## config.mk

```make
export PLATFORM = ihp-sg13g2
export DESIGN_NAME = execute_issue_scheduler_flat
export DESIGN_NICKNAME = d
export VERILOG_FILES = /design/src/rtl/execute_issue_scheduler_pkg.sv /design/src/rtl/execute_issue_scheduler_if.sv /design/src/rtl/execute_issue_scheduler_scoreboard.sv /design/src/rtl/execute_issue_scheduler.sv /design/src/flat_wrapper.sv
export SDC_FILE = /design/constraint.sdc
export NUM_CORES = 1
export LEC_CHECK = 0
export ABC_AREA = 1
export BUFFER_PORTS_ARGS = -buffer_cell sg13g2_buf_2
export CORE_MARGIN = 30
export CORE_UTILIZATION = 45
export DETAILED_ROUTE_END_ITERATION = 10
export GPL_TIMING_DRIVEN = 1
export PLACE_DENSITY_LB_ADDON = 0.2
export SLEW_MARGIN = 20
export SYNTH_ARGS = -nofsm -noshare
export SYNTH_HDL_FRONTEND = slang
export SYNTH_SLANG_ARGS = --single-unit
export TNS_END_PERCENT = 100
```

## constraint.sdc

```tcl
create_clock -name iCLOCK -period 1.7 [get_ports iCLOCK]
set_input_delay 0.085 -clock iCLOCK [delete_from_list [all_inputs] [get_ports iCLOCK]]
set_output_delay 0.085 -clock iCLOCK [all_outputs]
set_load 0.005 [all_outputs]
```

## src/rtl/execute_issue_scheduler_pkg.sv

```systemverilog
// execute_issue_scheduler_pkg
// Shared constants and types for the execute-stage issue scheduler.
//   EXEC_SCHED_MAX_OUTSTANDING : default limit on pending long-latency ops
//   SYSREG_SPR                 : system register number of the SPR
//   sb_idx_t                   : scoreboard index {sysreg, reg_num}; bit 5 selects
//                                the system-register half of the 64-bit scoreboard
//   wb_t                       : one writeback bundle (GR + SPR)
package execute_issue_scheduler_pkg;

  localparam int         EXEC_SCHED_MAX_OUTSTANDING = 4;
  localparam logic [4:0] SYSREG_SPR                 = 5'd1;

  typedef logic [5:0] sb_idx_t;

  // A sysreg source (including the SPR, number SYSREG_SPR) indexes the upper half.
  function automatic sb_idx_t sb_idx(input logic sysreg, input logic [4:0] num);
    return {sysreg, num};
  endfunction

  typedef struct packed {
    logic        gr_valid;
    logic [31:0] gr_data;
    logic [4:0]  gr_dest;
    logic        gr_dest_sysreg;
    logic        spr_valid;
    logic [31:0] spr_data;
  } wb_t;

endpackage

```

## src/rtl/execute_issue_scheduler_if.sv

```systemverilog
// execute_issue_scheduler_if
// Bundle of all non-clock/reset signals of the issue scheduler.
//   slave  : the scheduler (consumes instruction, completion and writeback inputs)
//   master : dispatch / environment side
// Handshake: the instruction at the execute input is offered while iPREV_VALID is
// high; it issues in a cycle where oNEXT_VALID is high. While oPREV_BUSY is high
// the offering side must hold every iPREV_* field stable. iNEXT_BUSY from the
// downstream stage forces oPREV_BUSY and blocks issue.
interface execute_issue_scheduler_if;
  logic        iFLUSH;
  logic        iPREV_VALID;
  logic [4:0]  iPREV_SRC0_POINTER;
  logic [4:0]  iPREV_SRC1_POINTER;
  logic        iPREV_SRC0_SYSREG;
  logic        iPREV_SRC1_SYSREG;
  logic        iPREV_SRC0_IMM;
  logic        iPREV_SRC1_IMM;
  logic        iPREV_DEST_VALID;
  logic [4:0]  iPREV_DEST;
  logic        iPREV_DEST_SYSREG;
  logic        iPREV_LONG;
  logic        oPREV_BUSY;
  logic        oNEXT_VALID;
  logic        iNEXT_BUSY;
  logic        iLONG_DONE_VALID;
  logic [4:0]  iLONG_DONE_DEST;
  logic        iLONG_DONE_SYSREG;
  logic        iWB_GR_VALID;
  logic [31:0] iWB_GR_DATA;
  logic [4:0]  iWB_GR_DEST;
  logic        iWB_GR_DEST_SYSREG;
  logic        iWB_SPR_VALID;
  logic [31:0] iWB_SPR_DATA;
  logic        oPREV_WB_GR_VALID;
  logic [31:0] oPREV_WB_GR_DATA;
  logic [4:0]  oPREV_WB_GR_DEST;
  logic        oPREV_WB_GR_DEST_SYSREG;
  logic        oPREV_WB_SPR_VALID;
  logic [31:0] oPREV_WB_SPR_DATA;
  logic        oSB_ERROR;

  modport slave (
    input  iFLUSH, iPREV_VALID, iPREV_SRC0_POINTER, iPREV_SRC1_POINTER,
           iPREV_SRC0_SYSREG, iPREV_SRC1_SYSREG, iPREV_SRC0_IMM, iPREV_SRC1_IMM,
           iPREV_DEST_VALID, iPREV_DEST, iPREV_DEST_SYSREG, iPREV_LONG, iNEXT_BUSY,
           iLONG_DONE_VALID, iLONG_DONE_DEST, iLONG_DONE_SYSREG,
           iWB_GR_VALID, iWB_GR_DATA, iWB_GR_DEST, iWB_GR_DEST_SYSREG,
           iWB_SPR_VALID, iWB_SPR_DATA,
    output oPREV_BUSY, oNEXT_VALID, oPREV_WB_GR_VALID, oPREV_WB_GR_DATA,
           oPREV_WB_GR_DEST, oPREV_WB_GR_DEST_SYSREG, oPREV_WB_SPR_VALID,
           oPREV_WB_SPR_DATA, oSB_ERROR
  );

  modport master (
    output iFLUSH, iPREV_VALID, iPREV_SRC0_POINTER, iPREV_SRC1_POINTER,
           iPREV_SRC0_SYSREG, iPREV_SRC1_SYSREG, iPREV_SRC0_IMM, iPREV_SRC1_IMM,
           iPREV_DEST_VALID, iPREV_DEST, iPREV_DEST_SYSREG, iPREV_LONG, iNEXT_BUSY,
           iLONG_DONE_VALID, iLONG_DONE_DEST, iLONG_DONE_SYSREG,
           iWB_GR_VALID, iWB_GR_DATA, iWB_GR_DEST, iWB_GR_DEST_SYSREG,
           iWB_SPR_VALID, iWB_SPR_DATA,
    input  oPREV_BUSY, oNEXT_VALID, oPREV_WB_GR_VALID, oPREV_WB_GR_DATA,
           oPREV_WB_GR_DEST, oPREV_WB_GR_DEST_SYSREG, oPREV_WB_SPR_VALID,
           oPREV_WB_SPR_DATA, oSB_ERROR
  );
endinterface

```

## src/rtl/execute_issue_scheduler_scoreboard.sv

```systemverilog
// execute_scoreboard
// Pending-destination bit vector (32 GR + 32 sysreg) and outstanding counter.
//   clk, rst          : clock, synchronous active-high reset
//   flush             : clear everything on the next edge (overrides set/clr)
//   set_en / set_idx  : mark a destination pending, count +1
//   clr_en / clr_idx  : mark a destination complete, count -1
//   bits              : current pending vector, index = {sysreg, num}
//   cnt               : current number of outstanding long ops
// The caller guarantees clr_en only for a pending entry with cnt > 0.
module execute_scoreboard
  import execute_issue_scheduler_pkg::*;
(
  input  logic        clk,
  input  logic        rst,
  input  logic        flush,
  input  logic        set_en,
  input  sb_idx_t     set_idx,
  input  logic        clr_en,
  input  sb_idx_t     clr_idx,
  output logic [63:0] bits,
  output logic [3:0]  cnt
);

  logic [63:0] set_mask;
  logic [63:0] clr_mask;

  always_comb begin
    set_mask = '0;
    clr_mask = '0;
    if (set_en) set_mask[set_idx] = 1'b1;
    if (clr_en) clr_mask[clr_idx] = 1'b1;
  end

  always_ff @(posedge clk) begin
    if (rst) begin
      bits <= '0;
      cnt  <= '0;
    end else if (flush) begin
      bits <= '0;
      cnt  <= '0;
    end else begin
      // Clear then set: a register completing and re-issued in the same cycle stays pending.
      bits <= (bits & ~clr_mask) | set_mask;
      case ({set_en, clr_en})
        2'b10:   cnt <= cnt + 4'd1;
        2'b01:   cnt <= cnt - 4'd1;
        default: cnt <= cnt;
      endcase
    end
  end

endmodule

```

## src/rtl/execute_issue_scheduler.sv

```systemverilog
// execute_issue_scheduler
// Decides each cycle whether the instruction at the execute input may issue,
// tracking pending long-latency destinations in execute_scoreboard, and registers
// the current writeback as the one-cycle-delayed writeback for forwarding.
//   iCLOCK       : clock
//   iRESET_SYNC  : synchronous active-high reset
//   bus          : execute_issue_scheduler_if.slave (instruction, stall/issue,
//                  completion, writeback in/out, sticky scoreboard error)
//   oSTALL_COUNT : only with EXEC_SCHED_STALL_STAT_EN defined; saturating count
//                  of cycles stalled by a hazard (not by iNEXT_BUSY)
module execute_issue_scheduler
  import execute_issue_scheduler_pkg::*;
#(
  parameter int P_MAX_OUTSTANDING = EXEC_SCHED_MAX_OUTSTANDING
) (
  input  logic iCLOCK,
  input  logic iRESET_SYNC,
  execute_issue_scheduler_if.slave bus
`ifdef EXEC_SCHED_STALL_STAT_EN
  ,
  output logic [31:0] oSTALL_COUNT
`endif
);

  logic [63:0] sb_bits;
  logic [3:0]  sb_cnt;
  sb_idx_t     src0_idx, src1_idx, dest_idx, done_idx;
  logic        done_bad, done_ok;
  logic        src0_hz, src1_hz, waw_hz, full_hz, any_hz;
  logic        issue, set_en;
  logic        sb_error;
  wb_t         wb_q;

  assign src0_idx = sb_idx(bus.iPREV_SRC0_SYSREG, bus.iPREV_SRC0_POINTER);
  assign src1_idx = sb_idx(bus.iPREV_SRC1_SYSREG, bus.iPREV_SRC1_POINTER);
  assign dest_idx = sb_idx(bus.iPREV_DEST_SYSREG, bus.iPREV_DEST);
  assign done_idx = sb_idx(bus.iLONG_DONE_SYSREG, bus.iLONG_DONE_DEST);

  // A completion for a register that is not pending (or with nothing outstanding)
  // is ignored by the scoreboard and only raises the sticky error.
  assign done_bad = bus.iLONG_DONE_VALID && (!sb_bits[done_idx] || (sb_cnt == 4'd0));
  assign done_ok  = bus.iLONG_DONE_VALID && !done_bad;

  // A completing register is forwarded this cycle, so it no longer blocks.
  assign src0_hz = !bus.iPREV_SRC0_IMM && sb_bits[src0_idx] && !(done_ok && (done_idx == src0_idx));
  assign src1_hz = !bus.iPREV_SRC1_IMM && sb_bits[src1_idx] && !(done_ok && (done_idx == src1_idx));
  assign waw_hz  = bus.iPREV_LONG && bus.iPREV_DEST_VALID && sb_bits[dest_idx]
                   && !(done_ok && (done_idx == dest_idx));
  // Only an accepted completion frees a slot; a bogus one must not let cnt overflow.
  assign full_hz = bus.iPREV_LONG && (sb_cnt == 4'(P_MAX_OUTSTANDING)) && !done_ok;
  assign any_hz  = src0_hz || src1_hz || waw_hz || full_hz;

  assign bus.oPREV_BUSY  = bus.iPREV_VALID && (any_hz || bus.iNEXT_BUSY);
  assign issue           = bus.iPREV_VALID && !bus.oPREV_BUSY && !bus.iFLUSH;
  assign bus.oNEXT_VALID = issue;
  assign set_en          = issue && bus.iPREV_LONG && bus.iPREV_DEST_VALID;

  execute_scoreboard u_sb (
    .clk     (iCLOCK),
    .rst     (iRESET_SYNC),
    .flush   (bus.iFLUSH),
    .set_en  (set_en),
    .set_idx (dest_idx),
    .clr_en  (done_ok),
    .clr_idx (done_idx),
    .bits    (sb_bits),
    .cnt     (sb_cnt)
  );

  always_ff @(posedge iCLOCK) begin
    if (iRESET_SYNC)   sb_error <= 1'b0;
    else if (done_bad) sb_error <= 1'b1;
  end
  assign bus.oSB_ERROR = sb_error;

  // Writeback delayed one cycle; captured regardless of flush.
  always_ff @(posedge iCLOCK) begin
    if (iRESET_SYNC) begin
      wb_q <= '0;
    end else begin
      wb_q.gr_valid       <= bus.iWB_GR_VALID;
      wb_q.gr_data        <= bus.iWB_GR_DATA;
      wb_q.gr_dest        <= bus.iWB_GR_DEST;
      wb_q.gr_dest_sysreg <= bus.iWB_GR_DEST_SYSREG;
      wb_q.spr_valid      <= bus.iWB_SPR_VALID;
      wb_q.spr_data       <= bus.iWB_SPR_DATA;
    end
  end

  assign bus.oPREV_WB_GR_VALID       = wb_q.gr_valid;
  assign bus.oPREV_WB_GR_DATA        = wb_q.gr_data;
  assign bus.oPREV_WB_GR_DEST        = wb_q.gr_dest;
  assign bus.oPREV_WB_GR_DEST_SYSREG = wb_q.gr_dest_sysreg;
  assign bus.oPREV_WB_SPR_VALID      = wb_q.spr_valid;
  assign bus.oPREV_WB_SPR_DATA       = wb_q.spr_data;

`ifdef EXEC_SCHED_STALL_STAT_EN
  logic [31:0] stall_cnt;
  always_ff @(posedge iCLOCK) begin
    if (iRESET_SYNC)
      stall_cnt <= '0;
    else if (bus.iPREV_VALID && any_hz && (stall_cnt != 32'hFFFF_FFFF))
      stall_cnt <= stall_cnt + 32'd1;
  end
  assign oSTALL_COUNT = stall_cnt;
`endif

endmodule
```

## src/flat_wrapper.sv

```systemverilog
// flat-port wrapper written by rule: the top's interface ports become plain ports
module execute_issue_scheduler_flat import execute_issue_scheduler_pkg::*;
#(
  parameter int P_MAX_OUTSTANDING = EXEC_SCHED_MAX_OUTSTANDING
)
  (iCLOCK, iRESET_SYNC, bus_iFLUSH, bus_iPREV_VALID, bus_iPREV_SRC0_POINTER, bus_iPREV_SRC1_POINTER, bus_iPREV_SRC0_SYSREG, bus_iPREV_SRC1_SYSREG, bus_iPREV_SRC0_IMM, bus_iPREV_SRC1_IMM, bus_iPREV_DEST_VALID, bus_iPREV_DEST, bus_iPREV_DEST_SYSREG, bus_iPREV_LONG, bus_iNEXT_BUSY, bus_iLONG_DONE_VALID, bus_iLONG_DONE_DEST, bus_iLONG_DONE_SYSREG, bus_iWB_GR_VALID, bus_iWB_GR_DATA, bus_iWB_GR_DEST, bus_iWB_GR_DEST_SYSREG, bus_iWB_SPR_VALID, bus_iWB_SPR_DATA, bus_oPREV_BUSY, bus_oNEXT_VALID, bus_oPREV_WB_GR_VALID, bus_oPREV_WB_GR_DATA, bus_oPREV_WB_GR_DEST, bus_oPREV_WB_GR_DEST_SYSREG, bus_oPREV_WB_SPR_VALID, bus_oPREV_WB_SPR_DATA, bus_oSB_ERROR);
  execute_issue_scheduler_if bus_i ();
  input  logic iCLOCK;
  input  logic iRESET_SYNC;
  input wire logic [$bits(bus_i.iFLUSH)-1:0] bus_iFLUSH;
  input wire logic [$bits(bus_i.iPREV_VALID)-1:0] bus_iPREV_VALID;
  input wire logic [$bits(bus_i.iPREV_SRC0_POINTER)-1:0] bus_iPREV_SRC0_POINTER;
  input wire logic [$bits(bus_i.iPREV_SRC1_POINTER)-1:0] bus_iPREV_SRC1_POINTER;
  input wire logic [$bits(bus_i.iPREV_SRC0_SYSREG)-1:0] bus_iPREV_SRC0_SYSREG;
  input wire logic [$bits(bus_i.iPREV_SRC1_SYSREG)-1:0] bus_iPREV_SRC1_SYSREG;
  input wire logic [$bits(bus_i.iPREV_SRC0_IMM)-1:0] bus_iPREV_SRC0_IMM;
  input wire logic [$bits(bus_i.iPREV_SRC1_IMM)-1:0] bus_iPREV_SRC1_IMM;
  input wire logic [$bits(bus_i.iPREV_DEST_VALID)-1:0] bus_iPREV_DEST_VALID;
  input wire logic [$bits(bus_i.iPREV_DEST)-1:0] bus_iPREV_DEST;
  input wire logic [$bits(bus_i.iPREV_DEST_SYSREG)-1:0] bus_iPREV_DEST_SYSREG;
  input wire logic [$bits(bus_i.iPREV_LONG)-1:0] bus_iPREV_LONG;
  input wire logic [$bits(bus_i.iNEXT_BUSY)-1:0] bus_iNEXT_BUSY;
  input wire logic [$bits(bus_i.iLONG_DONE_VALID)-1:0] bus_iLONG_DONE_VALID;
  input wire logic [$bits(bus_i.iLONG_DONE_DEST)-1:0] bus_iLONG_DONE_DEST;
  input wire logic [$bits(bus_i.iLONG_DONE_SYSREG)-1:0] bus_iLONG_DONE_SYSREG;
  input wire logic [$bits(bus_i.iWB_GR_VALID)-1:0] bus_iWB_GR_VALID;
  input wire logic [$bits(bus_i.iWB_GR_DATA)-1:0] bus_iWB_GR_DATA;
  input wire logic [$bits(bus_i.iWB_GR_DEST)-1:0] bus_iWB_GR_DEST;
  input wire logic [$bits(bus_i.iWB_GR_DEST_SYSREG)-1:0] bus_iWB_GR_DEST_SYSREG;
  input wire logic [$bits(bus_i.iWB_SPR_VALID)-1:0] bus_iWB_SPR_VALID;
  input wire logic [$bits(bus_i.iWB_SPR_DATA)-1:0] bus_iWB_SPR_DATA;
  output wire logic [$bits(bus_i.oPREV_BUSY)-1:0] bus_oPREV_BUSY;
  output wire logic [$bits(bus_i.oNEXT_VALID)-1:0] bus_oNEXT_VALID;
  output wire logic [$bits(bus_i.oPREV_WB_GR_VALID)-1:0] bus_oPREV_WB_GR_VALID;
  output wire logic [$bits(bus_i.oPREV_WB_GR_DATA)-1:0] bus_oPREV_WB_GR_DATA;
  output wire logic [$bits(bus_i.oPREV_WB_GR_DEST)-1:0] bus_oPREV_WB_GR_DEST;
  output wire logic [$bits(bus_i.oPREV_WB_GR_DEST_SYSREG)-1:0] bus_oPREV_WB_GR_DEST_SYSREG;
  output wire logic [$bits(bus_i.oPREV_WB_SPR_VALID)-1:0] bus_oPREV_WB_SPR_VALID;
  output wire logic [$bits(bus_i.oPREV_WB_SPR_DATA)-1:0] bus_oPREV_WB_SPR_DATA;
  output wire logic [$bits(bus_i.oSB_ERROR)-1:0] bus_oSB_ERROR;
  assign bus_i.iFLUSH = bus_iFLUSH;
  assign bus_i.iPREV_VALID = bus_iPREV_VALID;
  assign bus_i.iPREV_SRC0_POINTER = bus_iPREV_SRC0_POINTER;
  assign bus_i.iPREV_SRC1_POINTER = bus_iPREV_SRC1_POINTER;
  assign bus_i.iPREV_SRC0_SYSREG = bus_iPREV_SRC0_SYSREG;
  assign bus_i.iPREV_SRC1_SYSREG = bus_iPREV_SRC1_SYSREG;
  assign bus_i.iPREV_SRC0_IMM = bus_iPREV_SRC0_IMM;
  assign bus_i.iPREV_SRC1_IMM = bus_iPREV_SRC1_IMM;
  assign bus_i.iPREV_DEST_VALID = bus_iPREV_DEST_VALID;
  assign bus_i.iPREV_DEST = bus_iPREV_DEST;
  assign bus_i.iPREV_DEST_SYSREG = bus_iPREV_DEST_SYSREG;
  assign bus_i.iPREV_LONG = bus_iPREV_LONG;
  assign bus_i.iNEXT_BUSY = bus_iNEXT_BUSY;
  assign bus_i.iLONG_DONE_VALID = bus_iLONG_DONE_VALID;
  assign bus_i.iLONG_DONE_DEST = bus_iLONG_DONE_DEST;
  assign bus_i.iLONG_DONE_SYSREG = bus_iLONG_DONE_SYSREG;
  assign bus_i.iWB_GR_VALID = bus_iWB_GR_VALID;
  assign bus_i.iWB_GR_DATA = bus_iWB_GR_DATA;
  assign bus_i.iWB_GR_DEST = bus_iWB_GR_DEST;
  assign bus_i.iWB_GR_DEST_SYSREG = bus_iWB_GR_DEST_SYSREG;
  assign bus_i.iWB_SPR_VALID = bus_iWB_SPR_VALID;
  assign bus_i.iWB_SPR_DATA = bus_iWB_SPR_DATA;
  assign bus_oPREV_BUSY = bus_i.oPREV_BUSY;
  assign bus_oNEXT_VALID = bus_i.oNEXT_VALID;
  assign bus_oPREV_WB_GR_VALID = bus_i.oPREV_WB_GR_VALID;
  assign bus_oPREV_WB_GR_DATA = bus_i.oPREV_WB_GR_DATA;
  assign bus_oPREV_WB_GR_DEST = bus_i.oPREV_WB_GR_DEST;
  assign bus_oPREV_WB_GR_DEST_SYSREG = bus_i.oPREV_WB_GR_DEST_SYSREG;
  assign bus_oPREV_WB_SPR_VALID = bus_i.oPREV_WB_SPR_VALID;
  assign bus_oPREV_WB_SPR_DATA = bus_i.oPREV_WB_SPR_DATA;
  assign bus_oSB_ERROR = bus_i.oSB_ERROR;
  execute_issue_scheduler #(.P_MAX_OUTSTANDING(P_MAX_OUTSTANDING)) u_core (.iCLOCK(iCLOCK), .iRESET_SYNC(iRESET_SYNC), .bus(bus_i));
endmodule
```

# Word-level counts from Yosys, hierarchy flattened
# Index checks and enable logic that the tools add are counted.
[op_classes] n_addsub=2 mul=0 div=0 order_cmp=6 eq_ne=6 n_shift=0 mux=15 bitwise_logic=3 n_reduce_logical=39
[ops] cell="$mux W64" count=2
[ops] cell="$and A64 B64 Y64" count=1
[ops] cell="$not A64 Y64" count=1
[ops] cell="$or A64 B64 Y64" count=1
[ops] cell="$lt A6 B7 Y1 const B" count=4
[ops] cell="$bmux W1 S6" count=4
[ops] cell="$logic_and A1 B1 Y1" count=21
[ops] cell="$eq A6 B6 Y1" count=3
[ops] cell="$demux W1 S6" count=2
[ops] cell="$ge A6 B1 Y1 const B" count=2
[ops] cell="$logic_not A1 Y1" count=10
[ops] cell="$pmux W4 S2" count=1
[ops] cell="$mux W1" count=6
[ops] cell="$logic_or A1 B1 Y1" count=5
[ops] cell="$add A4 B1 Y4 const B" count=1
[ops] cell="$eq A4 B3 Y1 const B" count=1
[ops] cell="$logic_not A4 Y1" count=1
[ops] cell="$sub A4 B1 Y4 const B" count=1
[ops] cell="$eq A2 B1 Y1 const B" count=1
[ops] cell="$eq A2 B2 Y1 const B" count=1
[ops] cell="$reduce_bool A2 Y1" count=1
[ops] cell="$reduce_or A2 Y1" count=1
[totals] reg_bits=141 latchBits=0 ramBits=0 mem_bits_ro=0 in_bits=106 output_inout_bits=75 n_memories=0

# Depth between registers and ports, before layout
# Gate-level depths: netlist (run 1).
[logic_depth] depth_word=22 depth_mapped=27 ltp_nobuf=23

# Modules after synthesis
# Synthesis (run 1) repeated with hierarchy kept, for this count alone.
[hier_totals] cells_unflattened=1133 area_unflattened_um2=16042.2
[by_module_without_submodules] module="execute_issue_scheduler" instances=1 cells_per_inst=767 area_each_um2=9817.2 seq_area_each_um2=3576.2
[by_module_without_submodules] module="execute_scoreboard" instances=1 cells_per_inst=366 area_each_um2=6224.9 seq_area_each_um2=3331.2

# Worst setup path after synthesis (run 1)
# No wires, ideal clock.
[synth_timing] path_type="input -> register" from="in bus_iLONG_DONE_DEST[1]" to="reg u_core.u_sb.cnt[3]" arrival_time_ps=1679 setup_slack_ps=-103 cell_stages=26 n_path_buf=3 cell_sequence="buf_8 > inv_8 > nor3_2 > buf_8 > nand2_2 > nand2_2 > nor2_2 > nand2_1 > nand2_2 > nand2_1 > nor2_2 > nand2_2 > nand3_1 > buf_2 > a21oi_2 > nand2_2 > nor2_2 > nand3_1 > nand2_2 > nand2_2 > a21oi_2 > nand2_2 > nand2_1 > nand2_1 > nand2_2 > a21oi_2"
[synth_between] elab_chain_cells=22 word_cells_on_any_way=35
[synth_rtl] item="start: declaration" line="flat_wrapper.sv:24" text="input wire logic [$bits(bus_i.iLONG_DONE_DEST)-1:0] bus_iLONG_DONE_DEST;"
[synth_rtl] item="$bmux W1 S6" line="execute_issue_scheduler.sv:41" text="assign done_bad = bus.iLONG_DONE_VALID && (!sb_bits[done_idx] || (sb_cnt == 4'd0));"
[synth_rtl] item="$mux W1 (not written as such)" line="execute_issue_scheduler.sv:41"
[synth_rtl] item="$logic_not A1 Y1" line="execute_issue_scheduler.sv:41"
[synth_rtl] item="$logic_or A1 B1 Y1" line="execute_issue_scheduler.sv:41"
[synth_rtl] item="$logic_and A1 B1 Y1" line="execute_issue_scheduler.sv:41"
[synth_rtl] item="$logic_not A1 Y1" line="execute_issue_scheduler.sv:42" text="assign done_ok = bus.iLONG_DONE_VALID && !done_bad;"
[synth_rtl] item="$logic_and A1 B1 Y1" line="execute_issue_scheduler.sv:42"
[synth_rtl] item="$logic_and A1 B1 Y1, on equally long branches" line="execute_issue_scheduler.sv:45, execute_issue_scheduler.sv:46"
[synth_rtl] item="(+2 left out)"
[synth_rtl] item="$logic_or A1 B1 Y1 (3 in series)" line="execute_issue_scheduler.sv:51" text="assign any_hz = src0_hz || src1_hz || waw_hz || full_hz;"
[synth_rtl] item="$logic_or A1 B1 Y1" line="execute_issue_scheduler.sv:53" text="assign bus.oPREV_BUSY = bus.iPREV_VALID && (any_hz || bus.iNEXT_BUSY);"
[synth_rtl] item="$logic_and A1 B1 Y1" line="execute_issue_scheduler.sv:53"
[synth_rtl] item="$logic_not A1 Y1" line="execute_issue_scheduler.sv:54" text="assign issue = bus.iPREV_VALID && !bus.oPREV_BUSY && !bus.iFLUSH;"
[synth_rtl] item="$logic_and A1 B1 Y1 (2 in series)" line="execute_issue_scheduler.sv:54"
[synth_rtl] item="$logic_and A1 B1 Y1 (2 in series)" line="execute_issue_scheduler.sv:56" text="assign set_en = issue && bus.iPREV_LONG && bus.iPREV_DEST_VALID;"
[synth_rtl] item="$eq A2 B1 Y1 / $eq A2 B2 Y1 (equally long branches)" line="execute_issue_scheduler_scoreboard.sv:44" text="case ({set_en, clr_en})"
[synth_rtl] item="$pmux W4 S2 / $reduce_bool A2 Y1 (equally long branches)"
[synth_rtl] item="end signal: assignment" line="execute_issue_scheduler_scoreboard.sv:45" text="2'b10: cnt <= cnt + 4'd1;"
[synth_rtl] item="end signal: assignment" line="execute_issue_scheduler_scoreboard.sv:46" text="2'b01: cnt <= cnt - 4'd1;"
[synth_rtl] item="end signal: assignment" line="execute_issue_scheduler_scoreboard.sv:47" text="default: cnt <= cnt;"
[synth_rtl] item="end: declaration" line="execute_issue_scheduler_scoreboard.sv:21" text="output logic [3:0] cnt"
# Parallel ways exist; a longest one is shown, timed or not. The select of a mux whose other input is x is not followed.
# A chain may end at the register's enable or synchronous reset.

# Worst setup path in the final report (run 1)
[layout_timing] from="reg u_core.u_sb.bits[14]" to="reg u_core.u_sb.cnt[3]"
[layout_between] elab_chain_cells=22 word_cells_on_any_way=41
[layout_rtl] item="start: declaration" line="execute_issue_scheduler_scoreboard.sv:20" text="output logic [63:0] bits,"
[layout_rtl] item="start signal: assignment" line="execute_issue_scheduler_scoreboard.sv:43" text="bits <= (bits & ~clr_mask) | set_mask;"
[layout_rtl] item="$bmux W1 S6" line="execute_issue_scheduler.sv:41"
[layout_rtl] item="$mux W1 (not written as such)" line="execute_issue_scheduler.sv:41"
[layout_rtl] item="$logic_not A1 Y1" line="execute_issue_scheduler.sv:41"
[layout_rtl] item="$logic_or A1 B1 Y1" line="execute_issue_scheduler.sv:41"
[layout_rtl] item="$logic_and A1 B1 Y1" line="execute_issue_scheduler.sv:41"
[layout_rtl] item="$logic_not A1 Y1" line="execute_issue_scheduler.sv:42"
[layout_rtl] item="$logic_and A1 B1 Y1" line="execute_issue_scheduler.sv:42"
[layout_rtl] item="$logic_and A1 B1 Y1, on equally long branches" line="execute_issue_scheduler.sv:45, execute_issue_scheduler.sv:46"
[layout_rtl] item="(+2 left out)"
[layout_rtl] item="$logic_or A1 B1 Y1 (3 in series)" line="execute_issue_scheduler.sv:51"
[layout_rtl] item="$logic_or A1 B1 Y1" line="execute_issue_scheduler.sv:53"
[layout_rtl] item="$logic_and A1 B1 Y1" line="execute_issue_scheduler.sv:53"
[layout_rtl] item="$logic_not A1 Y1" line="execute_issue_scheduler.sv:54"
[layout_rtl] item="$logic_and A1 B1 Y1 (2 in series)" line="execute_issue_scheduler.sv:54"
[layout_rtl] item="$logic_and A1 B1 Y1 (2 in series)" line="execute_issue_scheduler.sv:56"
[layout_rtl] item="$eq A2 B1 Y1 / $eq A2 B2 Y1 (equally long branches)" line="execute_issue_scheduler_scoreboard.sv:44"
[layout_rtl] item="$pmux W4 S2 / $reduce_bool A2 Y1 (equally long branches)"
# Parallel ways exist; a longest one is shown, timed or not. The select of a mux whose other input is x is not followed.

==> summary.md, run 1 <==
| Metric | Value |
|---|---|
| Synth Flop Type | `dfrbpq_1` |
| Starting Density | `0.454` |
| CTS tree | `done` |
| Metal2 WL | `27.3 mm` |
| Initial drt markers | `849` |
| FF-to-FF setup slack | `-0.18 ns` |
| Diode count | `0` |
| Number of fill cells | `1755` |
| Worst-case hold slack | `0.171 ns` |
| Post-Syn Instances | `1218` |
| Synth top area cells | `dfrbpq_1 42%, nand2_1 12%, nand3_1 8.6%` |
| Slew headroom | `0.868` |
| Psw | `1830 uW` |
| Antenna Nets Post-Route | `0` |
| Nets@finish | `2043` |
| Top post-synthesis cells by count | `264 x nand2_1, 155 x nand3_1, 141 x dfrbpq_1` |
| CP Launch Type | `flip-flop` |
| First-pass GRT wire length | `82.5 mm` |
| DR pass1 iterations | `5` |
| Worst Max-Slew Pin Slew | `0.331 ns` |
| Mapped Area | `0.0163 mm^2` |
| PD cells | `389 mW/mm^2` |
| Initial antenna violation count | `0` |
| Fin crit share | `1.11` |
| Reg power frac | `0.475` |
| Syn_area_per_cell | `13.4 um^2` |
| Pint | `7860 uW` |
| Die footprint | `0.0627 mm^2` |
| Final Skew | `0.0150 ns` |
| Metal4 WL | `4.03 mm` |
| CTS HTree Levels | `5` |
| Final setup fails | `70` |
| Register area share after synthesis | `0.423` |
| Worst Setup End Kind | `flip-flop` |
| Setup TNS | `-8.57 ns` |
| Outcome | `complete, but fails checks` |
| Arrival time at the worst endpoint | `2.14 ns` |
| Share of layout cells above drive strength 1 | `0.243` |
| Metal3 Routed Length | `25.9 mm` |
| Root buffer cell | `buf_8` |
| Post-layout min period | `1.88 ns` |
| GRT overflow | `0` |
| Synth warnings | `1` |
| Worst min path class | `input port to flip-flop` |
| Fmax | `532 MHz` |
| Area leader, netlist | `dfrbpq_1` |
| I/O Buffers | `180` |
| GRT Overall Usage | `0.117` |
| Cell Rows | `50` |
| FF-to-FF path depth | `23` |
| FF+latch count, synth | `141` |
| Tap cells | `0` |
| Hpwl dp | `41.5 mm` |
| Die W | `250 um` |
| Max Cap Viol | `0` |
| Largest net degree at the start of global routing | `17` |
| Vias in the first global route | `11000` |
| Most frequent cell after synthesis | `nand2_1` |
| Die Y | `250 um` |
| Num ports | `181` |
| Vias per Instance | `5.78` |
| Reg clk slew, reported paths | `0.03 ns` |
| Area Growth Syn to Fin | `52.5%` |
| CP Max Fanout | `5` |
| Failing checks | `max-fanout violations, negative setup slack` |
| Pre-CTS setup slack | `-0.492 ns` |
| Design area | `0.0249 mm^2` |
| Max-fanout violation count | `1` |
| Total Wirelength | `57.3 mm` |
| Placeable core area | `0.0359 mm^2` |
| RSZ-0062 raised after global routing | `true` |
| Comb pwr share | `0.100` |
| Max clock buf depth | `3` |
| WS Path Type | `flip-flop to flip-flop` |
| Dpl cell area | `0.0214 mm^2` |
| Post-synth top area share | `0.423` |
| Max IR drop VDD | `0.0401 V` |
| Slew Viols, Final | `0` |
| Distinct cells, synth | `32` |
| GPL Wtd Cong | `0.595` |
| Number of remaining DRC errors | `0` |
| Clk Latency, worst-skew pair | `0.37 ns` |
| Worst Hold Depth | `5` |
| Setup ws final | `-0.180 ns` |
| Sw Ratio | `0.189` |
| Worst endpoint required time | `1.96 ns` |
| CTS sink cnt | `141` |
| Vias | `11300` |
| WL/cell | `29.4 um` |
| DR top layer | `Metal5` |
| CTS buffer count | `49` |
| Final Hold Vio Count | `0` |
| Static leakage | `0.893 uW` |
| Clock share of power | `0.425` |
==> layer usage <==
| metal | global-route usage | vias up |
|---|---|---|
| Metal2 | 0.283 | 5202 |
| Metal4 | 0.00347 | 6 |
| Metal3 | 0.192 | 603 |
| Metal1 | - | 5457 |
| Metal5 | 0 | - |
==> power by group through the flow <==
stage	Sequential [uW]	Combinational [uW]	Clock (uW)
2_1_floorplan	4630	381	0
3_3_place_gp	4620	794	0
3_5_place_dp	4630	798	0
4_1_cts	4600	914	4070
5_1_grt	4600	1040	4300
6_report	4600	966	4120
==> final cells by class <==
cell class	count	area [um^2]	share of cell area
multi-input cells	901	8040	0.323
flip-flops and latches	141	6990	0.281
repair buffers	614	6720	0.270
clock buffers	49	1500	0.0605
tie cells	141	1020	0.0411
inverters	89	535	0.0215
clock inverters	13	70.8	0.00284
==> through the flow <==
step                std cells  power, uW  utilization
global route             1948       9930        0.693
floorplan                1358       5010            -
CTS                      1947       9580        0.683
detailed placement       1800       5420        0.595
finish                   1948       9680        0.693
global placement         1800       5420        0.595
==> registers in the layout, summed over array words and instances, names as in the netlist <==
signal                              count
u_core.bus.oPREV_WB_GR_DATA            32
u_core.bus.oPREV_WB_GR_DEST             5
u_core.bus.oPREV_WB_GR_DEST_SYSREG      1
u_core.bus.oPREV_WB_GR_VALID            1
u_core.bus.oPREV_WB_SPR_DATA           32
u_core.bus.oPREV_WB_SPR_VALID           1
u_core.bus.oSB_ERROR                    1
u_core.u_sb.bits                       64
u_core.u_sb.cnt                         4
==> cells by family after synthesis <==
family                    Yosys count  synth area share
AOI/OAI and AO/OA                 253             0.146
xor gates and xnor gates            8           0.00712
buffers and inverters             175            0.0914
DFF                               141             0.423
other                               1          0.000445
and+or+nand+nor                   640             0.332
==> worst max-delay path, cell delays in order, from the launching register on <==
cell and delay [ns]:
dfrbpq_1 0.22, buf_2 0.11, nand2_1 0.06, nand2_1 0.04
nor2_1 0.04, nand2_1 0.04, nand2_2 0.05, nand2_2 0.04
nor2_2 0.04, nand2_2 0.07, nand3_1 0.14, a21oi_2 0.09
nand2_2 0.05, nor2_2 0.08, nand3_1 0.13, buf_2 0.11
nand2_2 0.06, nand2_2 0.06, a21oi_2 0.10, nand2_2 0.07
nand2_2 0.04, nand2_2 0.05, nand2_2 0.04, a21oi_2 0.04
==> layout by cell type, fill, tap and decap left out, types with 5 or more instances in the layout <==
master	n
buf_8	72
nor3_1	13
buf_1	245
nand2_1	248
tiehi	141
inv_1	92
buf_2	234
xor2_1	5
nand2b_1	9
inv_2	7
a22oi_1	16
buf_4	8
a21oi_1	121
dfrbpq_2	44
dlygate4sd3_1	76
a21oi_2	7
dfrbpq_1	97
o21ai_1	102
nor2_1	55
a221oi_1	6
nor2b_1	75
buf_16	28
nand3_1	155
nor3_2	15
nand2_2	36
nor2_2	15
nand4_1	12
==> worst paths after layout <==
path | from | to
hold reg to reg | u_core.u_sb.cnt[1]$_SDFFE_PP0P_ | u_core.u_sb.cnt[1]$_SDFFE_PP0P_
setup / recovery | u_core.u_sb.bits[14]$_SDFF_PP0_ | u_core.u_sb.cnt[3]$_SDFFE_PP0P_
setup reg to reg | u_core.u_sb.bits[14]$_SDFF_PP0_ | u_core.u_sb.cnt[3]$_SDFFE_PP0P_
hold / removal | bus_iPREV_DEST[1] | u_core.u_sb.bits[60]$_SDFF_PP0_
==> timing repair <==
action	in CTS	in global routing
pin swaps	24	19
endpoints found under the setup margin	70	70
setup buffers	9	2
cloned	0	0
hold endpoints to repair	76	0
gates resized for setup	80	35
hold buffers	76	0
Note: power is estimated with default switching activity, not from simulation.
==> run 2: changes to the inputs <==
SLEW_MARGIN = not set   (was 20)
SYNTH_HIERARCHICAL = 1   (was not set)
==> run 2 against run 1 <==
Compared with the run above: final cell count decreased by 4.8%; sequential share of layout area increased by 0.26 points; highest routed layer unchanged; the flow still finishes with violations (max-fanout violations, negative setup slack); die area decreased by 1.3%; global-route usage decreased by 0.69 points; sequential cell count unchanged; count of clock-buffer cells in the layout unchanged; combinational power about the same; area after synthesis decreased by 1.7%.
==> summary.md, run 2 <==
| Metric | Value |
|---|---|
| Outcome | `complete, but fails checks` |
| Failing checks | `max-fanout violations, negative setup slack` |
| WL/cell | `28.5 um` |
| Design area | `0.0246 mm^2` |
| Worst min path class | `input port to flip-flop` |
| Tap cells | `0` |
| Die footprint | `0.0619 mm^2` |
| Setup TNS | `-24.60 ns` |
| First-pass GRT wire length | `77.1 mm` |
| FF-to-FF Start | `u_core/u_sb/bits[63]$_SDFF_PP0_` |
| WS Path Type | `flip-flop to flip-flop` |
| Largest register by flop count | `u_core/u_sb/bits` |
| Worst Setup End Kind | `flip-flop` |
| Non-filler cells, final | `1855` |
| Main combinational cell family by area after synthesis | `simple AND/OR/NAND/NOR gates` |
| FF-to-FF setup slack | `-0.43 ns` |
| Most frequent cell after synthesis | `a21oi_1` |
| CP Max Fanout | `8` |
| Total Wirelength | `52.9 mm` |
| Fin crit share | `1.25` |
| Top post-synthesis cells by count | `169 x a21oi_1, 155 x o21ai_1, 141 x dfrbpq_1` |
| Clk Latency, worst-skew pair | `0.38 ns` |
| Mapped Area | `0.0160 mm^2` |
| Final Hold Vio Count | `0` |
| Slew headroom | `0.827` |
| Hold_sp | `bus_iPREV_DEST[0]` |
| Max Cap Viol | `0` |
| Post-synth top area share | `0.431` |
| Cell Rows | `49` |
| CP Launch Type | `flip-flop` |
| Dpl cell area | `0.0209 mm^2` |
| Distinct cells, synth | `39` |
| GPL Wtd Cong | `0.588` |
| Reg clk slew, reported paths | `0.03 ns` |
| Reg2reg end | `u_core/u_sb/bits[40]$_SDFF_PP0_` |
| Vias | `10600` |
| Worst Max-Slew Pin Slew | `0.435 ns` |
| Worst-case hold slack | `0.189 ns` |
| Die Y | `249 um` |
| RSZ-0062 raised after global routing | `true` |
| Final Skew | `0.0261 ns` |
| Largest register FFs | `64` |
| Die W | `249 um` |
| Num ports | `181` |
| Compound-cell area share of the yosys netlist | `0.204` |
| Worst endpoint required time | `1.95 ns` |
| Post-Syn Instances | `1133` |
| Area Growth Syn to Fin | `53.2%` |
| Synth top area cells | `dfrbpq_1 43%, a21oi_1 9.6%, o21ai_1 8.8%` |
| Diode count | `0` |
| Arrival time at the worst endpoint | `2.38 ns` |
| Post-layout min period | `2.13 ns` |
| Antenna Nets Post-Route | `0` |
| Static leakage | `0.852 uW` |
| CTS HTree Levels | `5` |
| Slew Viols, Final | `0` |
| Max-fanout violation count | `1` |
| Starting Density | `0.460` |
| DR pass1 iterations | `5` |
| Setup ws final | `-0.433 ns` |
| Max clock buf depth | `3` |
| CTS tree | `done` |
| Share of layout cells above drive strength 1 | `0.307` |
| FF-to-FF path depth | `22` |
| Hpwl dp | `39.0 mm` |
| Most frequent cells in the layout | `238 x buf_2, 216 x buf_1, 155 x o21ai_1, 141 x tiehi, 119 x a21oi_1` |
| Vias per Instance | `5.73` |
| FF+latch count, synth | `141` |
| XOR/XNOR share of the synthesized area | `0.00814` |
| Most common cell after layout, fill and taps aside | `buf_2` |
| Area leader, netlist | `dfrbpq_1` |
| Final setup fails | `70` |
| Initial drt markers | `674` |
| CTS buffer count | `49` |
| Number of remaining DRC errors | `0` |
| Max IR drop VDD | `0.0156 V` |
| Simple logic cell fraction of the synthesized area | `0.250` |
| Vias in the first global route | `10400` |
| Fmax | `469 MHz` |
| Placeable core area | `0.0349 mm^2` |
| I/O Buffers | `180` |
| GRT overflow | `0` |
| Placed cell count | `1688` |
| Synth warnings | `5` |
| Largest net degree at the start of global routing | `17` |
| CTS sink cnt | `141` |
| GRT Overall Usage | `0.110` |
| Worst Hold Depth | `5` |
| Synth Flop Type | `dfrbpq_1` |
| Root buffer cell | `buf_8` |
| Multiplexer share of the synthesized area | `0` |
| Register area share after synthesis | `0.431` |
| PD cells | `393 mW/mm^2` |
| Initial antenna violation count | `0` |
| Nets@finish | `1950` |
| WHS Endpoint | `u_core/u_sb/bits[63]$_SDFF_PP0_` |
| Syn_area_per_cell | `14.2 um^2` |
==> run 2: changes by cell type in the layout (fill, tap and decap cells not counted), moves of 25 or more <==
| cell | before | now |
|---|---|---|
| nand3_1 | 155 | 108 |
| buf_1 | 245 | 216 |
| nand2_2 | 36 | 61 |
| nand2_1 | 248 | 92 |
| a21oi_2 | 7 | 52 |
| o21ai_1 | 102 | 155 |
==> run 2: metal layers <==
layer / vias to the layer above / wire length (um) / GRT usage
Metal5: - / 24 / 0
Metal2: 4899 / 25400 / 0.260
Metal4: 9 / 2820 / 0.00154
Metal3: 475 / 24600 / 0.186
Metal1: 5253 / - / -
==> run 2: worst max path at each step <==
| stage | start | to | slack (ns) | cells past startpoint |
|---|---|---|---|---|
| finish | u_core/u_sb/bits[63]$_SDFF_PP0_ | u_core/u_sb/bits[40]$_SDFF_PP0_ | -0.43 | 22 |
| global route | u_core/u_sb/bits[62]$_SDFF_PP0_ | u_core/u_sb/bits[50]$_SDFF_PP0_ | -0.60 | 21 |
| CTS | u_core/u_sb/bits[5]$_SDFF_PP0_ | u_core/u_sb/bits[12]$_SDFF_PP0_ | -0.34 | 21 |
| detailed placement | bus_iLONG_DONE_DEST[2] | u_core/u_sb/bits[12]$_SDFF_PP0_ | -0.56 | 24 |
| global placement | bus_iLONG_DONE_DEST[2] | u_core/u_sb/bits[10]$_SDFF_PP0_ | -0.46 | 24 |
| floorplan | bus_iLONG_DONE_DEST[2] | u_core/u_sb/bits[34]$_SDFF_PP0_ | -0.19 | 21 |
==> run 2: logic make-up (layout without fill, tap and decap cells) <==
logic type,Yosys count,count (layout)
other cells,2,141
compound gates,353,353
simple gates,451,451
buf+inv,177,760
flops,141,141
xor+xnor,9,9
==> run 2: final cells by class <==
cell class,count,area [um^2]
clock buffers,49,1500
repair buffers,597,6410
inverters,101,708
fillers,1650,10300
flip-flops and latches,141,6970
multi-input cells,813,7890
clock inverters,13,70.8
tie cells,141,1020
==> run 2: report_power, final <==
group / internal, uW / switching (uW)
sequential: 4580 / 17.1
clock: 2810 / 1250
combinational: 475 / 529
total: 7870 / 1790
==> run 2: critical path, stage by stage (launching register included) <==
cell	delay (ns)
dfrbpq_1	0.19
inv_2	0.05
nand2_1	0.04
nand3_1	0.08
nand3_1	0.06
nand3_1	0.09
nand3_1	0.06
nand3_1	0.09
nand2_2	0.07
nand3_1	0.09
buf_2	0.13
nor2_2	0.07
nor2_2	0.04
nor2_2	0.08
nand3_1	0.12
nor2b_2	0.08
buf_8	0.10
nand2_2	0.11
nor3_2	0.11
buf_8	0.12
buf_2	0.08
nand2_2	0.05
a21oi_2	0.07
==> run 2: what timing repair did <==
action	4_1_cts	5_1_grt
setup buffers	25	17
pin swaps	57	23
resized for setup	118	48
hold buffers	75	0
endpoints found under the setup margin	70	70
hold endpoints to repair	76	0
==> run 2: per-stage QoR <==
stage                     setup WS [ns]  total power (uW)  utilization
final                            -0.433              9660        0.705
after CTS                        -0.342              9600        0.696
after floorplan                  -0.190              5100            -
after global placement           -0.458              5440        0.599
after detailed placement         -0.561              5460        0.599
after global routing             -0.601              9930        0.705
==> run 3: changes to the inputs <==
CORE_ASPECT_RATIO = 2   (was not set)
==> run 3 against run 2 <==
Compared with the run above: the run still ends with max-fanout violations, negative setup slack unresolved; count of clock-buffer cells in the layout unchanged; combinational power increased by 5%; highest routed layer unchanged; sequential cell count unchanged.
==> summary.md, run 3 (synthesized netlist as in run 2, its figures left out) <==
| Metric | Value |
|---|---|
| Outcome | `complete, but fails checks` |
| Failing checks | `max-fanout violations, negative setup slack` |
| FF/Latch Area | `0.00695 mm^2` |
| DR pass1 iterations | `5` |
| Slew Viols, Final | `0` |
| Vias | `11100` |
| CTS sink cnt | `141` |
| I/O Buffers | `180` |
| Die W | `194 um` |
| Worst Max-Slew Pin Slew | `0.477 ns` |
| Worst min path class | `input port to flip-flop` |
| Dpl cell area | `0.0211 mm^2` |
| CTS HTree Levels | `5` |
| Hpwl dp | `42.0 mm` |
| Antenna Nets Post-Route | `0` |
| Worst Setup End Kind | `flip-flop` |
| First-pass GRT wire length | `79.1 mm` |
| Largest register FFs | `64` |
| Fin util | `0.701` |
| Starting Density | `0.456` |
| Max-fanout violation count | `1` |
| Slew headroom | `0.810` |
| Vias per Instance | `5.98` |
| Num ports | `181` |
| Die footprint | `0.0633 mm^2` |
| Most common cell after layout, fill and taps aside | `buf_2` |
| Setup ws final | `-0.387 ns` |
| Number of fill cells | `1665` |
| GRT Overall Usage | `0.114` |
| Initial antenna violation count | `0` |
| Largest register by flop count | `u_core/u_sb/bits` |
| CTS buffer count | `49` |
| WL/cell | `29.5 um` |
| Diode count | `0` |
| Die Y | `327 um` |
| Final setup fails | `70` |
| Post-layout min period | `2.09 ns` |
| CP Max Fanout | `7` |
| Design area | `0.0247 mm^2` |
| Max clock buf depth | `3` |
| Fmax | `479 MHz` |
| Clk Latency, worst-skew pair | `0.37 ns` |
| Cell Rows | `70` |
| Tap cells | `0` |
| PD cells | `393 mW/mm^2` |
| Root buffer cell | `buf_8` |
| CTS tree | `done` |
| Largest net degree at the start of global routing | `17` |
| CP Launch Type | `flip-flop` |
| Nets@finish | `1950` |
| Final Skew | `0.00831 ns` |
| Max IR drop VDD | `0.0151 V` |
| Worst endpoint required time | `1.94 ns` |
| Vias in the first global route | `10300` |
| Total Wirelength | `54.6 mm` |
| Share of layout cells above drive strength 1 | `0.306` |
| GRT overflow | `0` |
| RSZ-0062 raised after global routing | `true` |
| Static leakage | `0.864 uW` |
| Area Growth Syn to Fin | `53.8%` |
| Reg clk slew, reported paths | `0.03 ns` |
| Pre-CTS setup slack | `-0.561 ns` |
| Max Cap Viol | `0` |
| Number of remaining DRC errors | `0` |
| Fin crit share | `1.23` |
| Multi-input gate area | `0.00798 mm^2` |
| Arrival time at the worst endpoint | `2.33 ns` |
| Initial drt markers | `896` |
| GPL Wtd Cong | `0.588` |
| Final Hold Vio Count | `0` |
| WS Path Type | `flip-flop to flip-flop` |
| Most frequent cells in the layout | `235 x buf_2, 225 x buf_1, 155 x o21ai_1, 141 x tiehi, 120 x dfrbpq_1` |
| Placeable core area | `0.0352 mm^2` |
[run 3: cell types whose count changed in the layout (fill, tap and decap cells not counted), moves of 5 or more]
cell	delta
nand2_1	-7
a21oi_1	-5
a21oi_2	+5
dfrbpq_1	+11
dfrbpq_2	-11
buf_1	+9
nand2_2	+7
buf_4	-10
[run 3: worst paths after layout]
check	start	endpoint	slack (ns)	cells after the start
setup / recovery	u_core/u_sb/bits[55]$_SDFF_PP0_	u_core/u_sb/cnt[3]$_SDFFE_PP0P_	-0.39	24
hold / removal	iRESET_SYNC	u_core/bus.oPREV_WB_SPR_DATA[4]$_SDFF_PP0_	0.04	3
setup reg to reg	u_core/u_sb/bits[55]$_SDFF_PP0_	u_core/u_sb/cnt[3]$_SDFFE_PP0P_	-0.39	24
hold reg to reg	u_core/bus.oSB_ERROR$_SDFFE_PP0P_	u_core/bus.oSB_ERROR$_SDFFE_PP0P_	0.29	2
[run 3: routing by layer]
layer	routed length, um	part of all wire	track usage	vias up
Metal1	-	-	-	5260
Metal2	26600	0.49	0.296	5109
Metal3	21500	0.39	0.158	714
Metal4	6420	0.12	0.0178	11
Metal5	48	0.00088	0	-
[run 3: final cells by class]
cell class / count / share of cell area
Sequential cell: 141 / 0.282
Clock inverter: 13 / 0.00287
Tie cell: 141 / 0.0415
Clock buffer: 49 / 0.0610
Timing Repair Buffer: 597 / 0.261
Inverter: 101 / 0.0287
Multi-Input combinational cell: 813 / 0.323
[run 3: per-stage QoR]
| stage | hold WS (ns) | cells | total power [uW] | setup TNS, ns |
|---|---|---|---|---|
| final | 0.0369 | 1855 | 9690 | -22.72 |
| after CTS | 0.000328 | 1847 | 9640 | -21.44 |
| after global placement | 0.238 | 1695 | 5500 | -30.22 |
| after global routing | 0.0164 | 1855 | 9950 | -36.78 |
| after detailed placement | 0.238 | 1696 | 5510 | -33.77 |
| after floorplan | 0.175 | 1272 | 5100 | -9.88 |
[run 3: worst max-delay path: stages, from the launching register on]
cell      delay [ns]
dfrbpq_1        0.21
a21oi_1         0.08
o21ai_1         0.06
nand3_1         0.10
nand2_1         0.04
nand2_1         0.05
nand3_1         0.05
nand3_1         0.12
nand2_2         0.07
nand3_1         0.10
buf_4           0.11
nor2_2          0.07
nor2_2          0.05
nor2_2          0.05
nand3_1         0.11
nor2b_2         0.10
buf_8           0.11
inv_16          0.03
nand2_2         0.06
nand2_2         0.06
a21oi_2         0.09
nor2b_2         0.06
nor2_2          0.06
nor2b_2         0.04
nor3_2          0.08
[run 3: timing repair]
item / in CTS / in global routing
setup buffers: 14 / 10
resized for setup: 136 / 31
endpoints found under the hold margin: 76 / 0
hold buffers: 75 / 0
setup endpoints to repair: 70 / 70
pin swaps: 42 / 34
[run 3: where the power goes]
group	internal [uW]	total (uW)	switching [uW]
Clock	2810	4040	1230
Combinational	498	1050	554
Sequential	4580	4600	17.4
Total	7890	9690	1800
